===== config.mk =====
export PLATFORM = asap7
export DESIGN_NAME = axi4_lite_arbiter_flat
export DESIGN_NICKNAME = d
export VERILOG_FILES = /design/src/rtl/axi4_lite_arbiter.sv /design/src/flat_wrapper.sv
export SDC_FILE = /design/constraint.sdc
export NUM_CORES = 1
export LEC_CHECK = 0
export ABC_CLOCK_PERIOD_IN_PS = 350
export BUFFER_PORTS_ARGS = -buffer_cell BUFx2_ASAP7_75t_R
export CORE_AREA = 1.2 1.2 11.3 11.5
export CORNER = BC
export CTS_BUF_LIST = BUFx8_ASAP7_75t_R
export DETAILED_ROUTE_END_ITERATION = 8
export DIE_AREA = 0 0 12.5 12.7
export GPL_ROUTABILITY_DRIVEN = 0
export PLACE_DENSITY = 0.85
export SKIP_CTS_REPAIR_TIMING = 1
export SLEW_MARGIN = 25
export SYNTH_ARGS = -nofsm -noshare
export SYNTH_HDL_FRONTEND = slang
export SYNTH_SLANG_ARGS = --single-unit

===== constraint.sdc =====
# times in ps, capacitances in fF
create_clock -name aclk -period 350 [get_ports aclk]
set_input_delay 52.5 -clock aclk [delete_from_list [all_inputs] [get_ports aclk]]
set_output_delay 52.5 -clock aclk [all_outputs]
set_load 3 [all_outputs]

===== src/rtl/axi4_lite_arbiter.sv =====
// Two-requester AXI4-Lite arbiter: serialises s0/s1 onto one downstream port, one transaction at a time.
// Define AXI4_LITE_ARBITER_RR_EN for round-robin contention; the default build uses fixed priority (s0 wins).

package axi4_lite_pkg;
    typedef struct packed {
        int unsigned A;
        int unsigned N;
    } axi4_lite_cfg_t;
endpackage

interface axi4_lite_if #(
    parameter axi4_lite_pkg::axi4_lite_cfg_t C = '{default: 0, A: 16, N: 4}
);
    logic               awvalid;
    logic               awready;
    logic [C.A-1:0]     awaddr;
    logic [2:0]         awprot;
    logic               wvalid;
    logic               wready;
    logic [8*C.N-1:0]   wdata;
    logic [C.N-1:0]     wstrb;
    logic               bvalid;
    logic               bready;
    logic [1:0]         bresp;
    logic               arvalid;
    logic               arready;
    logic [C.A-1:0]     araddr;
    logic [2:0]         arprot;
    logic               rvalid;
    logic               rready;
    logic [8*C.N-1:0]   rdata;
    logic [1:0]         rresp;

    modport master (
        output awvalid, awaddr, awprot, wvalid, wdata, wstrb, bready, arvalid, araddr, arprot, rready,
        input  awready, wready, bvalid, bresp, arready, rvalid, rdata, rresp
    );
    modport slave (
        input  awvalid, awaddr, awprot, wvalid, wdata, wstrb, bready, arvalid, araddr, arprot, rready,
        output awready, wready, bvalid, bresp, arready, rvalid, rdata, rresp
    );
endinterface

module axi4_lite_arbiter
    import axi4_lite_pkg::*;
#(
    parameter axi4_lite_cfg_t C = '{default: 0, A: 16, N: 4}
) (
    input logic          aclk,
    input logic          aresetn,
    axi4_lite_if.slave   axi4_s0,
    axi4_lite_if.slave   axi4_s1,
    axi4_lite_if.master  axi4_m
);

    // state   | meaning
    // IDLE    | no transaction; arbitrate between requesters
    // WR_AW_W | pass AW and W of granted requester, each tracked by a done flag
    // WR_B    | route write response back to granted requester
    // RD_AR   | pass AR of granted requester
    // RD_R    | route read data back to granted requester
    typedef enum logic [2:0] {IDLE, WR_AW_W, WR_B, RD_AR, RD_R} state_t;

    state_t r_state;
    state_t w_state_nxt;
    logic   r_g;
    logic   w_g_nxt;
    logic   r_aw_done;
    logic   w_aw_done_nxt;
    logic   r_w_done;
    logic   w_w_done_nxt;

    logic w_req0;
    logic w_req1;
    logic w_pick;
    logic w_aw_act;
    logic w_w_act;
    logic w_b_act;
    logic w_ar_act;
    logic w_r_act;
    logic w_sel_awvalid;
    logic w_sel_wvalid;
    logic w_sel_bready;
    logic w_sel_arvalid;
    logic w_sel_rready;
    logic w_aw_hs;
    logic w_w_hs;
    logic w_b_hs;
    logic w_ar_hs;
    logic w_r_hs;

    assign w_req0 = axi4_s0.awvalid | axi4_s0.arvalid;
    assign w_req1 = axi4_s1.awvalid | axi4_s1.arvalid;

`ifdef AXI4_LITE_ARBITER_RR_EN
    assign w_pick = (w_req0 & w_req1) ? ~r_g : w_req1;
`else
    assign w_pick = ~w_req0;
`endif

    assign w_aw_act = (r_state == WR_AW_W) & ~r_aw_done;
    assign w_w_act  = (r_state == WR_AW_W) & ~r_w_done;
    assign w_b_act  = (r_state == WR_B);
    assign w_ar_act = (r_state == RD_AR);
    assign w_r_act  = (r_state == RD_R);

    assign w_sel_awvalid = r_g ? axi4_s1.awvalid : axi4_s0.awvalid;
    assign w_sel_wvalid  = r_g ? axi4_s1.wvalid  : axi4_s0.wvalid;
    assign w_sel_bready  = r_g ? axi4_s1.bready  : axi4_s0.bready;
    assign w_sel_arvalid = r_g ? axi4_s1.arvalid : axi4_s0.arvalid;
    assign w_sel_rready  = r_g ? axi4_s1.rready  : axi4_s0.rready;

    assign w_aw_hs = w_aw_act & w_sel_awvalid & axi4_m.awready;
    assign w_w_hs  = w_w_act  & w_sel_wvalid  & axi4_m.wready;
    assign w_b_hs  = w_b_act  & w_sel_bready  & axi4_m.bvalid;
    assign w_ar_hs = w_ar_act & w_sel_arvalid & axi4_m.arready;
    assign w_r_hs  = w_r_act  & w_sel_rready  & axi4_m.rvalid;

    // Downstream: handshake signals gated by state, payload muxed by grant
    assign axi4_m.awvalid = w_aw_act & w_sel_awvalid;
    assign axi4_m.awaddr  = r_g ? axi4_s1.awaddr : axi4_s0.awaddr;
    assign axi4_m.awprot  = r_g ? axi4_s1.awprot : axi4_s0.awprot;
    assign axi4_m.wvalid  = w_w_act & w_sel_wvalid;
    assign axi4_m.wdata   = r_g ? axi4_s1.wdata : axi4_s0.wdata;
    assign axi4_m.wstrb   = r_g ? axi4_s1.wstrb : axi4_s0.wstrb;
    assign axi4_m.bready  = w_b_act & w_sel_bready;
    assign axi4_m.arvalid = w_ar_act & w_sel_arvalid;
    assign axi4_m.araddr  = r_g ? axi4_s1.araddr : axi4_s0.araddr;
    assign axi4_m.arprot  = r_g ? axi4_s1.arprot : axi4_s0.arprot;
    assign axi4_m.rready  = w_r_act & w_sel_rready;

    assign axi4_s0.awready = w_aw_act & ~r_g & axi4_m.awready;
    assign axi4_s0.wready  = w_w_act  & ~r_g & axi4_m.wready;
    assign axi4_s0.bvalid  = w_b_act  & ~r_g & axi4_m.bvalid;
    assign axi4_s0.bresp   = axi4_m.bresp;
    assign axi4_s0.arready = w_ar_act & ~r_g & axi4_m.arready;
    assign axi4_s0.rvalid  = w_r_act  & ~r_g & axi4_m.rvalid;
    assign axi4_s0.rdata   = axi4_m.rdata;
    assign axi4_s0.rresp   = axi4_m.rresp;

    assign axi4_s1.awready = w_aw_act & r_g & axi4_m.awready;
    assign axi4_s1.wready  = w_w_act  & r_g & axi4_m.wready;
    assign axi4_s1.bvalid  = w_b_act  & r_g & axi4_m.bvalid;
    assign axi4_s1.bresp   = axi4_m.bresp;
    assign axi4_s1.arready = w_ar_act & r_g & axi4_m.arready;
    assign axi4_s1.rvalid  = w_r_act  & r_g & axi4_m.rvalid;
    assign axi4_s1.rdata   = axi4_m.rdata;
    assign axi4_s1.rresp   = axi4_m.rresp;

    always_comb begin
        w_state_nxt   = r_state;
        w_g_nxt       = r_g;
        w_aw_done_nxt = r_aw_done;
        w_w_done_nxt  = r_w_done;
        case (r_state)
            IDLE: begin
                if (w_req0 | w_req1) begin
                    w_g_nxt       = w_pick;
                    w_aw_done_nxt = 1'b0;
                    w_w_done_nxt  = 1'b0;
                    // write wins over read from the same requester
                    if (w_pick ? axi4_s1.awvalid : axi4_s0.awvalid)
                        w_state_nxt = WR_AW_W;
                    else
                        w_state_nxt = RD_AR;
                end
            end
            WR_AW_W: begin
                w_aw_done_nxt = r_aw_done | w_aw_hs;
                w_w_done_nxt  = r_w_done  | w_w_hs;
                if ((r_aw_done | w_aw_hs) & (r_w_done | w_w_hs)) begin
                    w_state_nxt   = WR_B;
                    w_aw_done_nxt = 1'b0;
                    w_w_done_nxt  = 1'b0;
                end
            end
            WR_B: begin
                if (w_b_hs)
                    w_state_nxt = IDLE;
            end
            RD_AR: begin
                if (w_ar_hs)
                    w_state_nxt = RD_R;
            end
            RD_R: begin
                if (w_r_hs)
                    w_state_nxt = IDLE;
            end
            default: w_state_nxt = IDLE;
        endcase
    end

    always_ff @(posedge aclk or negedge aresetn) begin
        if (!aresetn) begin
            r_state   <= IDLE;
            r_g       <= 1'b1;
            r_aw_done <= 1'b0;
            r_w_done  <= 1'b0;
        end else begin
            r_state   <= w_state_nxt;
            r_g       <= w_g_nxt;
            r_aw_done <= w_aw_done_nxt;
            r_w_done  <= w_w_done_nxt;
        end
    end

endmodule

===== src/flat_wrapper.sv =====
// flat-port wrapper written by rule: the top's interface ports become plain ports
module axi4_lite_arbiter_flat import axi4_lite_pkg::*;
#(
    parameter axi4_lite_cfg_t C = '{default: 0, A: 16, N: 4}
)
  (aclk, aresetn, axi4_s0_awvalid, axi4_s0_awaddr, axi4_s0_awprot, axi4_s0_wvalid, axi4_s0_wdata, axi4_s0_wstrb, axi4_s0_bready, axi4_s0_arvalid, axi4_s0_araddr, axi4_s0_arprot, axi4_s0_rready, axi4_s0_awready, axi4_s0_wready, axi4_s0_bvalid, axi4_s0_bresp, axi4_s0_arready, axi4_s0_rvalid, axi4_s0_rdata, axi4_s0_rresp, axi4_s1_awvalid, axi4_s1_awaddr, axi4_s1_awprot, axi4_s1_wvalid, axi4_s1_wdata, axi4_s1_wstrb, axi4_s1_bready, axi4_s1_arvalid, axi4_s1_araddr, axi4_s1_arprot, axi4_s1_rready, axi4_s1_awready, axi4_s1_wready, axi4_s1_bvalid, axi4_s1_bresp, axi4_s1_arready, axi4_s1_rvalid, axi4_s1_rdata, axi4_s1_rresp, axi4_m_awvalid, axi4_m_awaddr, axi4_m_awprot, axi4_m_wvalid, axi4_m_wdata, axi4_m_wstrb, axi4_m_bready, axi4_m_arvalid, axi4_m_araddr, axi4_m_arprot, axi4_m_rready, axi4_m_awready, axi4_m_wready, axi4_m_bvalid, axi4_m_bresp, axi4_m_arready, axi4_m_rvalid, axi4_m_rdata, axi4_m_rresp);
  axi4_lite_if #(.C(C)) axi4_s0_i ();
  axi4_lite_if #(.C(C)) axi4_s1_i ();
  axi4_lite_if #(.C(C)) axi4_m_i ();
  input logic aclk;
  input logic aresetn;
  input wire logic [$bits(axi4_s0_i.awvalid)-1:0] axi4_s0_awvalid;
  input wire logic [$bits(axi4_s0_i.awaddr)-1:0] axi4_s0_awaddr;
  input wire logic [$bits(axi4_s0_i.awprot)-1:0] axi4_s0_awprot;
  input wire logic [$bits(axi4_s0_i.wvalid)-1:0] axi4_s0_wvalid;
  input wire logic [$bits(axi4_s0_i.wdata)-1:0] axi4_s0_wdata;
  input wire logic [$bits(axi4_s0_i.wstrb)-1:0] axi4_s0_wstrb;
  input wire logic [$bits(axi4_s0_i.bready)-1:0] axi4_s0_bready;
  input wire logic [$bits(axi4_s0_i.arvalid)-1:0] axi4_s0_arvalid;
  input wire logic [$bits(axi4_s0_i.araddr)-1:0] axi4_s0_araddr;
  input wire logic [$bits(axi4_s0_i.arprot)-1:0] axi4_s0_arprot;
  input wire logic [$bits(axi4_s0_i.rready)-1:0] axi4_s0_rready;
  output wire logic [$bits(axi4_s0_i.awready)-1:0] axi4_s0_awready;
  output wire logic [$bits(axi4_s0_i.wready)-1:0] axi4_s0_wready;
  output wire logic [$bits(axi4_s0_i.bvalid)-1:0] axi4_s0_bvalid;
  output wire logic [$bits(axi4_s0_i.bresp)-1:0] axi4_s0_bresp;
  output wire logic [$bits(axi4_s0_i.arready)-1:0] axi4_s0_arready;
  output wire logic [$bits(axi4_s0_i.rvalid)-1:0] axi4_s0_rvalid;
  output wire logic [$bits(axi4_s0_i.rdata)-1:0] axi4_s0_rdata;
  output wire logic [$bits(axi4_s0_i.rresp)-1:0] axi4_s0_rresp;
  input wire logic [$bits(axi4_s1_i.awvalid)-1:0] axi4_s1_awvalid;
  input wire logic [$bits(axi4_s1_i.awaddr)-1:0] axi4_s1_awaddr;
  input wire logic [$bits(axi4_s1_i.awprot)-1:0] axi4_s1_awprot;
  input wire logic [$bits(axi4_s1_i.wvalid)-1:0] axi4_s1_wvalid;
  input wire logic [$bits(axi4_s1_i.wdata)-1:0] axi4_s1_wdata;
  input wire logic [$bits(axi4_s1_i.wstrb)-1:0] axi4_s1_wstrb;
  input wire logic [$bits(axi4_s1_i.bready)-1:0] axi4_s1_bready;
  input wire logic [$bits(axi4_s1_i.arvalid)-1:0] axi4_s1_arvalid;
  input wire logic [$bits(axi4_s1_i.araddr)-1:0] axi4_s1_araddr;
  input wire logic [$bits(axi4_s1_i.arprot)-1:0] axi4_s1_arprot;
  input wire logic [$bits(axi4_s1_i.rready)-1:0] axi4_s1_rready;
  output wire logic [$bits(axi4_s1_i.awready)-1:0] axi4_s1_awready;
  output wire logic [$bits(axi4_s1_i.wready)-1:0] axi4_s1_wready;
  output wire logic [$bits(axi4_s1_i.bvalid)-1:0] axi4_s1_bvalid;
  output wire logic [$bits(axi4_s1_i.bresp)-1:0] axi4_s1_bresp;
  output wire logic [$bits(axi4_s1_i.arready)-1:0] axi4_s1_arready;
  output wire logic [$bits(axi4_s1_i.rvalid)-1:0] axi4_s1_rvalid;
  output wire logic [$bits(axi4_s1_i.rdata)-1:0] axi4_s1_rdata;
  output wire logic [$bits(axi4_s1_i.rresp)-1:0] axi4_s1_rresp;
  output wire logic [$bits(axi4_m_i.awvalid)-1:0] axi4_m_awvalid;
  output wire logic [$bits(axi4_m_i.awaddr)-1:0] axi4_m_awaddr;
  output wire logic [$bits(axi4_m_i.awprot)-1:0] axi4_m_awprot;
  output wire logic [$bits(axi4_m_i.wvalid)-1:0] axi4_m_wvalid;
  output wire logic [$bits(axi4_m_i.wdata)-1:0] axi4_m_wdata;
  output wire logic [$bits(axi4_m_i.wstrb)-1:0] axi4_m_wstrb;
  output wire logic [$bits(axi4_m_i.bready)-1:0] axi4_m_bready;
  output wire logic [$bits(axi4_m_i.arvalid)-1:0] axi4_m_arvalid;
  output wire logic [$bits(axi4_m_i.araddr)-1:0] axi4_m_araddr;
  output wire logic [$bits(axi4_m_i.arprot)-1:0] axi4_m_arprot;
  output wire logic [$bits(axi4_m_i.rready)-1:0] axi4_m_rready;
  input wire logic [$bits(axi4_m_i.awready)-1:0] axi4_m_awready;
  input wire logic [$bits(axi4_m_i.wready)-1:0] axi4_m_wready;
  input wire logic [$bits(axi4_m_i.bvalid)-1:0] axi4_m_bvalid;
  input wire logic [$bits(axi4_m_i.bresp)-1:0] axi4_m_bresp;
  input wire logic [$bits(axi4_m_i.arready)-1:0] axi4_m_arready;
  input wire logic [$bits(axi4_m_i.rvalid)-1:0] axi4_m_rvalid;
  input wire logic [$bits(axi4_m_i.rdata)-1:0] axi4_m_rdata;
  input wire logic [$bits(axi4_m_i.rresp)-1:0] axi4_m_rresp;
  assign axi4_s0_i.awvalid = axi4_s0_awvalid;
  assign axi4_s0_i.awaddr = axi4_s0_awaddr;
  assign axi4_s0_i.awprot = axi4_s0_awprot;
  assign axi4_s0_i.wvalid = axi4_s0_wvalid;
  assign axi4_s0_i.wdata = axi4_s0_wdata;
  assign axi4_s0_i.wstrb = axi4_s0_wstrb;
  assign axi4_s0_i.bready = axi4_s0_bready;
  assign axi4_s0_i.arvalid = axi4_s0_arvalid;
  assign axi4_s0_i.araddr = axi4_s0_araddr;
  assign axi4_s0_i.arprot = axi4_s0_arprot;
  assign axi4_s0_i.rready = axi4_s0_rready;
  assign axi4_s0_awready = axi4_s0_i.awready;
  assign axi4_s0_wready = axi4_s0_i.wready;
  assign axi4_s0_bvalid = axi4_s0_i.bvalid;
  assign axi4_s0_bresp = axi4_s0_i.bresp;
  assign axi4_s0_arready = axi4_s0_i.arready;
  assign axi4_s0_rvalid = axi4_s0_i.rvalid;
  assign axi4_s0_rdata = axi4_s0_i.rdata;
  assign axi4_s0_rresp = axi4_s0_i.rresp;
  assign axi4_s1_i.awvalid = axi4_s1_awvalid;
  assign axi4_s1_i.awaddr = axi4_s1_awaddr;
  assign axi4_s1_i.awprot = axi4_s1_awprot;
  assign axi4_s1_i.wvalid = axi4_s1_wvalid;
  assign axi4_s1_i.wdata = axi4_s1_wdata;
  assign axi4_s1_i.wstrb = axi4_s1_wstrb;
  assign axi4_s1_i.bready = axi4_s1_bready;
  assign axi4_s1_i.arvalid = axi4_s1_arvalid;
  assign axi4_s1_i.araddr = axi4_s1_araddr;
  assign axi4_s1_i.arprot = axi4_s1_arprot;
  assign axi4_s1_i.rready = axi4_s1_rready;
  assign axi4_s1_awready = axi4_s1_i.awready;
  assign axi4_s1_wready = axi4_s1_i.wready;
  assign axi4_s1_bvalid = axi4_s1_i.bvalid;
  assign axi4_s1_bresp = axi4_s1_i.bresp;
  assign axi4_s1_arready = axi4_s1_i.arready;
  assign axi4_s1_rvalid = axi4_s1_i.rvalid;
  assign axi4_s1_rdata = axi4_s1_i.rdata;
  assign axi4_s1_rresp = axi4_s1_i.rresp;
  assign axi4_m_awvalid = axi4_m_i.awvalid;
  assign axi4_m_awaddr = axi4_m_i.awaddr;
  assign axi4_m_awprot = axi4_m_i.awprot;
  assign axi4_m_wvalid = axi4_m_i.wvalid;
  assign axi4_m_wdata = axi4_m_i.wdata;
  assign axi4_m_wstrb = axi4_m_i.wstrb;
  assign axi4_m_bready = axi4_m_i.bready;
  assign axi4_m_arvalid = axi4_m_i.arvalid;
  assign axi4_m_araddr = axi4_m_i.araddr;
  assign axi4_m_arprot = axi4_m_i.arprot;
  assign axi4_m_rready = axi4_m_i.rready;
  assign axi4_m_i.awready = axi4_m_awready;
  assign axi4_m_i.wready = axi4_m_wready;
  assign axi4_m_i.bvalid = axi4_m_bvalid;
  assign axi4_m_i.bresp = axi4_m_bresp;
  assign axi4_m_i.arready = axi4_m_arready;
  assign axi4_m_i.rvalid = axi4_m_rvalid;
  assign axi4_m_i.rdata = axi4_m_rdata;
  assign axi4_m_i.rresp = axi4_m_rresp;
  axi4_lite_arbiter #(.C(C)) u_core (.aclk(aclk), .aresetn(aresetn), .axi4_s0(axi4_s0_i), .axi4_s1(axi4_s1_i), .axi4_m(axi4_m_i));
endmodule

==> out/results.ini, run 1 <==
[clock_tree]
clk_root_buffer_cell = BUFx8_ASAP7_75t_R
numClockSinks = 6
cts_max_path_buffers = 2
clkTransAtPathRegs_ps = 7
cts_buffers = 3
ctsHtreeMaxLevel = 1
cts_tree = built
worst_skew_pair.late_latency_ps = 31

[setup_path]
crit_top_cell = AND2x2_ASAP7_75t_R
crit_buf_inv = 2
crit_required_ps = 298
slowest_stage = DFFASRHQNx1_ASAP7_75t_R
critPathTopFamily = buffers and inverters
largest_stage_delay_on_the_critical_path_ps = 47
arrival_ps = 201
critPathKind = flip-flop to primary output
worst_setup_path_end_kind = primary output
crit_path_cell_trace = BUFx3 > AND2x2 > AO21x2 > AND2x2 > BUFx2
start_kind = flip-flop
critPathMaxFanout = 45

[cells_and_area]
area_growth_syn_to_layout_pct = 52.8
seq_area_sq_um = 2.27
final_cell_count_without_fillers = 566
layout-drive-gt1-share_pct = 71.7
nNetsFinal = 695
count_of_antenna_diodes_in_the_layout = 0
multiInputGateArea_sq_um = 18.4
n_fill_cell = 532

[power_and_ir_drop]
internal_power_mw = 0.500
power.density_cell_area_mw_per_mm2 = 22400
clock_power_share_pct = 5.1
comb_power_share_pct = 88.3
power.switching_fraction_pct = 48.1
cellLeakagePower_nw = 27.1
sequentialPowerShare_pct = 6.6
totalPowerFinal_mw = 0.964
vdd.ir_drop.worst_mv = 5.37
net_switching_power_figure_mw = 0.464

[timing]
timing.setup.tns_ps = 0
finalWorstSetupSlack_ps = 96.2
worstMarginPinSlew_ps = 103
clock-skew-final_ps = 0.407
final_hold_viol_count = 0
max_freq_mhz = 3940
post-route-min-period_ps = 254
grt_setup_unrepaired = no
max-slew-margin-rel_pct = 67.8
report.final.setup_viol = 0
slew_viol_final = 0
timing.final.crit_share_pct = 72.5

[drt]
routed_length_on_m4_um = 229
topmost_layer_with_routed_signal_wires = M6
m3WireLength_um = 456
drt_pass1_iterations = 3
initialDrtViolationCount = 37
viasPerCell = 6.14
avgRoutedWirePerCell_um = 2.23
detail_route.wirelength.m2_um = 375
dr_total_vias = 3473
route.final.wire_length_um = 1260
drt.antenna.violating_nets = 0
drc_errors = 0

[global_route]
grt_pass1_vias = 3482
grt_util_all_layers_pct = 8.66
global_route_congestion_overflow_total = 0
largest_net_degree_at_the_start_of_global_routing = 46
grt_pass1_wl_um = 1790

[synthesis]
syn_inst = 318
yosys_register_bits = 6
netlist-cell-type-count = 22
post_synthesis_compound_gate_area_fraction_pct = 29.3
synth_seq_area_share_pct = 8.07
synth_xor_area_share_pct = 0
largest_family_of_logic_cells_by_synthesized_area = simple AND/OR/NAND/NOR gates
synthAdderAreaFrac_pct = 0
synthesis.area_sq_um = 28.2
syn_area_per_cell_sq_um = 0.0886
synth_simple_gate_area_share_pct = 36.1
yosys_warn_count = 1

[place]
number_of_instances_in_the_placed_design = 563
hpwl_um = 1130
numPortBuffers = 253
preCtsSetupSlack_ps = 128

[die]
die_area_sq_um = 159
floorplan.initialDensity_pct = 28.1
placeableCoreArea_sq_um = 100
placement_rows = 37
top_level_i_o_count = 362
die_h_um = 12.7
die_width_um = 12.5

[outcome]
run_status = finished clean

[worst_hold_path]
timing.hold.worst.class = input pin to asynchronous set/reset pin

[run]
drv.max_cap_violation_count = 0

[worst reg2reg max path, stage delays in order, from the launching register on]
cell,delay [ps]
DFFASRHQNx1_ASAP7_75t_R,47
BUFx3_ASAP7_75t_R,34
AND2x2_ASAP7_75t_R,30
AO21x2_ASAP7_75t_R,14
AO21x1_ASAP7_75t_R,16
AND2x2_ASAP7_75t_R,16
AND4x1_ASAP7_75t_R,26
AO21x2_ASAP7_75t_R,16
[registers in the layout, summed over array words and instances, names as in the netlist]
| register | count |
|---|---|
| u_core.r_w_done | 1 |
| u_core.r_aw_done | 1 |
| u_core.r_state | 3 |
| u_core.r_g | 1 |
[per-layer routing]
metal	vias to the layer above	GRT usage, %
M1	1317	-
M2	1579	15.8
M3	321	14.3
M4	229	5.80
M5	27	7.18
M6	0	0.646
M7	-	0
[cell type report]
class / instances / area share, %
timing repair buffer: 257 / 43.7
clock buffer: 3 / 1.22
multi-input combinational: 207 / 42.8
tap: 74 / 5.01
sequential: 6 / 5.28
tie: 6 / 0.610
inverter: 13 / 1.39
[stage by stage]
step / utilization (%) / area (sq um) / hold WS [ps]
final: 42.9 / 43.0 / 19.7
after global routing: 42.9 / 43.0 / 19.6
after CTS: 42.9 / 43.0 / 19.9
after detailed placement: 42.4 / 42.5 / 54.0
after global placement: 42.4 / 42.5 / 52.9
after floorplan: - / 28.4 / 26.7
[path summary, 6_finish.rpt]
path / start / end / slack (ps) / cells past startpoint
max: u_core.r_g / axi4_m_rready / 96 / 5
min: aresetn / u_core.r_state[0] / 20 / 1
max reg2reg: u_core.r_g / u_core.r_state[1] / 138 / 7
min reg2reg: u_core.r_state[0] / u_core.r_state[0] / 55 / 1
max in group asynchronous: aresetn / u_core.r_g / 314 / 1
min in group aclk: axi4_m_arready / u_core.r_state[2] / 40 / 2
[Yosys cell counts, drive strengths merged]
master / number / share of area [%]
OR4: 1 / 0.36
BUF: 91 / 24
INV: 13 / 2.1
NAND2: 7 / 2.2
AND3: 14 / 4.4
TIEHI: 1 / 0.16
DFFASRHQN: 6 / 8.1
AO32: 1 / 0.41
AND4: 5 / 1.8
NOR2: 1 / 0.31
AOI21: 1 / 0.41
OA21: 1 / 0.36
AND2: 83 / 26
AO21: 86 / 27
OA211: 2 / 0.83
OR3: 4 / 1.2
OAI21: 1 / 0.41
[cell usage in the layout (no fill, tap or decap), types with 3 or more instances in the layout]
cell,instances
INVx1_ASAP7_75t_R,11
OR3x1_ASAP7_75t_R,4
AO21x1_ASAP7_75t_R,82
BUFx3_ASAP7_75t_R,4
BUFx8_ASAP7_75t_R,3
AND4x1_ASAP7_75t_R,5
NAND2x1_ASAP7_75t_R,7
BUFx2_ASAP7_75t_R,253
AND2x2_ASAP7_75t_R,83
AO21x2_ASAP7_75t_R,4
TIEHIx1_ASAP7_75t_R,6
AND3x1_ASAP7_75t_R,13
DFFASRHQNx1_ASAP7_75t_R,6
[power by group through the flow]
stage	Sequential, mW	Combinational [mW]	Clock, mW
floorplan	0.0568	0.667	0
global placement	0.0625	0.847	0
detailed placement	0.0631	0.853	0
finish	0.0634	0.851	0.0490
CTS	0.0630	0.854	0.0492
global route	0.0645	0.884	0.0505
[logic make-up after synthesis]
logic type | after synthesis
compound gates | 92
simple gates | 115
flops | 6
other cells | 1
buf+inv | 104
(Power assumes the default switching activity.)
==> run 2: changes to the inputs <==
Settings changed: ABC_CLOCK_PERIOD_IN_PS 350 to 230, CORE_AREA 1.2 1.2 11.3 11.5 to default, CORE_MARGIN from default to 1.2, CORE_UTILIZATION from default to 28, DIE_AREA 0 0 12.5 12.7 to default, PLACE_DENSITY 0.85 to 0.89.
Clock period 350 ps to 230 ps, I/O delays scaled along.
==> out/results.ini, run 2 (synthesis results as in run 1) <==
[clock_tree]
cts_max_path_buffers = 2  ; unchanged
numClockSinks = 6  ; unchanged
worst_skew_pair.late_latency_ps = 31  ; about the same
clk_root_buffer_cell = BUFx8_ASAP7_75t_R
cts_buffers = 3  ; unchanged
clkTransAtPathRegs_ps = 7  ; about the same
cts_tree = built
ctsHtreeMaxLevel = 1  ; unchanged

[timing]
worstMarginPinSlew_ps = 76.9  ; -26.1 ps
clock-skew-final_ps = 0.600  ; +0.193 ps
max-slew-margin-rel_pct = 76.0  ; +8.2 points
post-route-min-period_ps = 224
max_freq_mhz = 4460
slew_viol_final = 0  ; unchanged
final.hold.worst_slack_ps = 1.63  ; -18.1 ps
report.final.setup_viol = 0  ; unchanged
timing.final.crit_share_pct = 97.5
final_hold_viol_count = 0  ; unchanged
finalWorstSetupSlack_ps = 5.70  ; -90.5 ps
grt_setup_unrepaired = no

[drt]
routed_length_on_m4_um = 229  ; unchanged
dr_total_vias = 3466  ; -0.20%
initialDrtViolationCount = 46  ; +24%
viasPerCell = 6.11  ; -0.38%
drc_errors = 0  ; unchanged
avgRoutedWirePerCell_um = 2.27  ; +1.8%
drt.antenna.violating_nets = 0  ; unchanged
m3WireLength_um = 463  ; +1.5%
detail_route.wirelength.m2_um = 381  ; +1.6%
drt_pass1_iterations = 3  ; unchanged
route.final.wire_length_um = 1290  ; +2.0%

[cells_and_area]
most_used_cells_in_the_layout_excluding_fill_and_tap_cells = BUFx2_ASAP7_75t_R (253), AND2x2_ASAP7_75t_R (83), AO21x1_ASAP7_75t_R (82)
count_of_antenna_diodes_in_the_layout = 0  ; unchanged
layout-drive-gt1-share_pct = 71.9  ; +0.17 points
layout_commonest_cell = BUFx2_ASAP7_75t_R
largest_register_ffs = 3  ; unchanged
nNetsFinal = 698  ; +0.43%
area_growth_syn_to_layout_pct = 54.4
regMostFlops = u_core.r_state

[setup_path]
critPathKind = flip-flop to primary output
critPathMaxFanout = 41  ; -8.9%
arrival_ps = 190  ; -12 ps
crit_path_start = u_core.r_g
worst_setup_path_end_kind = primary output
launch_point_of_the_worst_reg_to_reg_path = u_core.r_g
start_kind = flip-flop
crit_required_ps = 196  ; -102 ps

[power_and_ir_drop]
totalPowerFinal_mw = 1.50  ; +55%
power.density_cell_area_mw_per_mm2 = 34500  ; +54%
cellLeakagePower_nw = 27.5  ; +1.7%
vdd.ir_drop.worst_mv = 8.07  ; +50%

[place]
preCtsSetupSlack_ps = 32.1  ; -96.3 ps
hpwl_um = 1150  ; +1.9%
numPortBuffers = 253  ; unchanged

[global_route]
largest_net_degree_at_the_start_of_global_routing = 42  ; -8.7%
global_route_congestion_overflow_total = 0  ; unchanged
grt_util_all_layers_pct = 9.11  ; +0.45 points
grt_pass1_vias = 3497  ; +0.43%
grt_pass1_wl_um = 1780  ; -0.17%

[die]
die_area_sq_um = 155  ; -2.7%
floorplan.initialDensity_pct = 29.2  ; +1.1 points
die_width_um = 12.4  ; -0.56%
placement_rows = 36  ; -2.7%
placeableCoreArea_sq_um = 96.6  ; -3.7%
top_level_i_o_count = 362  ; unchanged
die_h_um = 12.4  ; -2.1%

[run]
drv.max_cap_violation_count = 0  ; unchanged

[worst_hold_path]
timing.hold.worst.class = input pin to asynchronous set/reset pin

[outcome]
run_status = finished clean

## run 2: cell count changes in the layout (fill, tap and decap cells not counted)
cell,delta
INVx2_ASAP7_75t_R,-1
BUFx6f_ASAP7_75t_R,+4
BUFx3_ASAP7_75t_R,-1
INVx3_ASAP7_75t_R,+1
## run 2: metal layers
metal  track usage [%]  up-vias
M7                   0        -
M6                1.64        2
M5                7.65       49
M4                5.61      194
M3                14.9      350
M2                16.6     1548
M1                   -     1323
## run 2: final timing paths
kind	cells after the start	slack, ps	end
hold reg to reg	1	55	u_core.r_state[0]
hold / removal	1	2	u_core.r_state[1]
setup reg to reg	8	38	u_core.r_state[1]
min in group aclk	2	24	u_core.r_state[2]
max in group asynchronous	1	211	u_core.r_g
setup / recovery	5	6	axi4_m_wdata[6]
## run 2: final cells by class
type	instances	area, sq um
Fill cell	491	53.1
Sequential cell	6	2.27
Multi-Input combinational cell	207	18.4
Inverter	13	0.612
Tap cell	72	2.10
Tie cell	6	0.262
Timing Repair Buffer	260	19.3
Clock buffer	3	0.525
## run 2: where the power goes
part / switching, mW / internal [mW] / total, mW
Sequential: 0.0321 / 0.0636 / 0.0957
Clock: 0.0162 / 0.0586 / 0.0748
Combinational: 0.666 / 0.662 / 1.33
## run 2: stage by stage
| stage | area (sq um) | utilization [%] | TNS, ps | instances |
|---|---|---|---|---|
| after floorplan | 28.4 | - | 0 | 323 |
| after global placement | 42.7 | 44.2 | 0 | 562 |
| after detailed placement | 42.7 | 44.2 | 0 | 562 |
| after CTS | 43.2 | 44.8 | -3.17 | 565 |
| after global routing | 43.5 | 45.0 | 0 | 567 |
| final | 43.5 | 45.0 | 0 | 567 |
## run 2: critical path, stage by stage, from the launching register on
cell and delay, ps:
DFFASRHQNx1_ASAP7_75t_R 45, BUFx6f_ASAP7_75t_R 18, INVx3_ASAP7_75t_R 11, BUFx6f_ASAP7_75t_R 19, AO21x1_ASAP7_75t_R 27, BUFx2_ASAP7_75t_R 17
==> run 3: changes to the inputs <==
Settings changed: ABC_AREA from default to 1, CORE_UTILIZATION 28 to 30, PLACE_DENSITY 0.89 to 0.9.
==> out/results.ini, run 3 <==
[timing]
timing.final.crit_share_pct = 101  ; +3.0 points
post-route-min-period_ps = 231  ; +6.97 ps
max-slew-margin-rel_pct = 73.7  ; -2.2 points
final.hold.worst_slack_ps = 1.14  ; -0.485 ps
slew_viol_final = 0  ; unchanged
worstMarginPinSlew_ps = 84.1  ; +7.16 ps
clock-skew-final_ps = 0.557  ; -0.0422 ps
finalWorstSetupSlack_ps = -1.27  ; -6.97 ps
final_hold_viol_count = 0  ; unchanged
max_freq_mhz = 4320  ; -3.0%
grt_setup_unrepaired = no
report.final.setup_viol = 9  ; +9

[synthesis]
synth_top_area_share_pct = 21.9  ; -3.9 points
syn_area_per_cell_sq_um = 0.0900  ; +1.6%
synth.top_cells.by_count = BUFx2_ASAP7_75t_R (88), AND2x2_ASAP7_75t_R (78), AO21x1_ASAP7_75t_R (77)
yosys_warn_count = 1  ; unchanged
syn_inst = 347  ; +9.1%
synth_seq_area_share_pct = 7.29  ; -0.79 points
ys.flop_type = DFFASRHQNx1_ASAP7_75t_R
leading_cell_type_by_number_of_instances_after_synthesis = BUFx2_ASAP7_75t_R
netlist-cell-type-count = 19  ; -14%
netlist.top_cell.by_area = AND2x2_ASAP7_75t_R
yosys_register_bits = 6  ; unchanged
synthesis.area_sq_um = 31.2  ; +11%
synthTopCellsByArea = AND2x2_ASAP7_75t_R (22%), AO21x1_ASAP7_75t_R (22%), BUFx2_ASAP7_75t_R (21%), DFFASRHQNx1_ASAP7_75t_R (7.3%), NOR2x1_ASAP7_75t_R (5.0%)
ys_async_sr_fraction_pct = 100  ; unchanged

[place]
placed_cell_area_sq_um = 45.7  ; +6.9%
hpwl_um = 1110  ; -3.7%
numPortBuffers = 253  ; unchanged
number_of_instances_in_the_placed_design = 592  ; +5.3%

[cells_and_area]
final_cell_count_without_fillers = 597  ; +5.3%
stdcell_area_sq_um = 46.5  ; +6.9%
nNetsFinal = 726  ; +4.0%
largest_register_ffs = 3  ; unchanged
layout-drive-gt1-share_pct = 66.9  ; -5.0 points
regMostFlops = u_core.r_state
n_fill_cell = 528  ; +7.5%
layout_commonest_cell = BUFx2_ASAP7_75t_R
most_used_cells_in_the_layout_excluding_fill_and_tap_cells = BUFx2_ASAP7_75t_R (253), AND2x2_ASAP7_75t_R (78), AO21x1_ASAP7_75t_R (77)
area_growth_syn_to_layout_pct = 48.9
count_of_antenna_diodes_in_the_layout = 0  ; unchanged

[drt]
viasPerCell = 6.09  ; -0.37%
drt.antenna.violating_nets = 0  ; unchanged
drt_pass1_iterations = 3  ; unchanged
dr_total_vias = 3636  ; +4.9%
initialDrtViolationCount = 48  ; +4.3%
drc_errors = 0  ; unchanged
avgRoutedWirePerCell_um = 2.07  ; -9.1%
route.final.wire_length_um = 1230  ; -4.3%

[die]
die_width_um = 12.6  ; +1.4%
top_level_i_o_count = 362  ; unchanged
die_area_sq_um = 159  ; +2.8%
placeableCoreArea_sq_um = 101  ; +5.0%
placement_rows = 37  ; +2.8%
die_h_um = 12.6  ; +1.4%
floorplan.initialDensity_pct = 30.8  ; +1.6 points

[power_and_ir_drop]
power.switching_fraction_pct = 50.3  ; +2.7 points
power.density_cell_area_mw_per_mm2 = 32100  ; -6.9%
net_switching_power_figure_mw = 0.751  ; +5.0%
vdd.ir_drop.worst_mv = 9.56  ; +18%
sequentialPowerShare_pct = 5.1  ; -1.3 points
internal_power_mw = 0.740  ; -5.6%
clock_power_share_pct = 5.0  ; about the same
cellLeakagePower_nw = 29.6  ; +7.6%
comb_power_share_pct = 90.0  ; +1.4 points

[setup_path]
launch_point_of_the_worst_reg_to_reg_path = u_core.r_g
arrival_ps = 197  ; +7 ps
critical_path.reg2reg.endpoint = u_core.r_state[1]
critPathMaxFanout = 51  ; +24%
critPathKind = flip-flop to primary output
start_kind = flip-flop
crit_required_ps = 196  ; about the same
reg2reg_setup_slack_ps = 34  ; -4 ps
worst_setup_path_end_kind = primary output
number_of_cell_instances_on_the_worst_register_to_register_path = 8  ; unchanged

[global_route]
grt_pass1_vias = 3659  ; +4.6%
grt_pass1_wl_um = 1850  ; +4.0%
global_route_congestion_overflow_total = 0  ; unchanged
grt_util_all_layers_pct = 8.76  ; -0.34 points
largest_net_degree_at_the_start_of_global_routing = 52  ; +24%

[outcome]
failed_checks = setup timing
run_status = finished, violations left

[clock_tree]
cts_buffers = 3  ; unchanged
cts_max_path_buffers = 2  ; unchanged
numClockSinks = 6  ; unchanged
ctsHtreeMaxLevel = 1  ; unchanged
cts_tree = built
clkTransAtPathRegs_ps = 7  ; about the same
worst_skew_pair.late_latency_ps = 31  ; about the same
clk_root_buffer_cell = BUFx8_ASAP7_75t_R

[run]
drv.max_cap_violation_count = 0  ; unchanged

[worst_hold_path]
timing.hold.worst.class = input pin to asynchronous set/reset pin

-- run 3: cell types whose count changed after synthesis, moves of 5 or more --
cell	previous run	this run
AND2x2_ASAP7_75t_R	83	78
AND4x1_ASAP7_75t_R	5	0
AO21x1_ASAP7_75t_R	82	77
AOI21x1_ASAP7_75t_R	1	7
INVx1_ASAP7_75t_R	11	19
NAND2x1_ASAP7_75t_R	7	13
NOR2x1_ASAP7_75t_R	1	18
OAI21x1_ASAP7_75t_R	1	12
-- run 3: cell type report --
type                    count  area (sq um)  share of cell area (%)
multi-input cells         226          21.0                    45.1
repair buffers            259          19.2                    41.3
flip-flops and latches      6          2.27                    4.89
well taps                  74          2.16                    4.64
inverters                  23          1.11                    2.38
clock buffers               3         0.525                    1.13
tie cells                   6         0.262                   0.565
-- run 3: routing by layer --
metal / global-route usage (%) / routed length, um
M2: 16.8 / 371
M6: 1.20 / 17
M3: 14.7 / 481
M5: 7.36 / 188
M7: 0 / 0
M4: 4.17 / 175
-- run 3: worst max-delay path by stage --
| stage | endpoint | startpoint | slack, ps | cells after the start |
|---|---|---|---|---|
| global route | axi4_m_awaddr[0] | u_core.r_g | 0.5 | 4 |
| detailed placement | axi4_m_wdata[24] | u_core.r_g | 34 | 4 |
| CTS | axi4_m_wdata[24] | u_core.r_g | 1 | 4 |
| finish | axi4_m_wdata[20] | u_core.r_g | -1 | 4 |
| floorplan | axi4_m_awaddr[10] | u_core.r_g | 53 | 5 |
| global placement | axi4_m_araddr[10] | u_core.r_g | 36 | 4 |
-- run 3: worst max-delay path, cell delays in order, from the launching register on --
cell	delay (ps)
DFFASRHQNx1_ASAP7_75t_R	53
BUFx6f_ASAP7_75t_R	24
AND2x2_ASAP7_75t_R	31
AO21x1_ASAP7_75t_R	16
BUFx2_ASAP7_75t_R	17
-- run 3: logic make-up after synthesis --
group,after synthesis,synth area share [%]
other cells,1,0.140
compound gates,98,29.3
simple gates,128,37.8
flops,6,7.29
buf+inv,114,25.5
-- run 3: stage by stage --
stage / util [%] / setup WS, ps / power (mW) / TNS, ps
finish: 45.8 / -1.27 / 1.49 / -6.03
global route: 45.8 / 0.548 / 1.55 / 0
CTS: 45.5 / 1.20 / 1.48 / 0
detailed placement: 45.0 / 34.3 / 1.40 / 0
global placement: 45.0 / 35.7 / 1.39 / 0
floorplan: - / 52.6 / 1.12 / 0
-- run 3: power groups by stage --
stage	clock network (mW)	registers [mW]	logic, mW
global route	0.0766	0.0774	1.39
floorplan	0	0.0690	1.05
detailed placement	0	0.0842	1.32
finish	0.0739	0.0758	1.34
CTS	0.0749	0.0838	1.32
global placement	0	0.0836	1.30
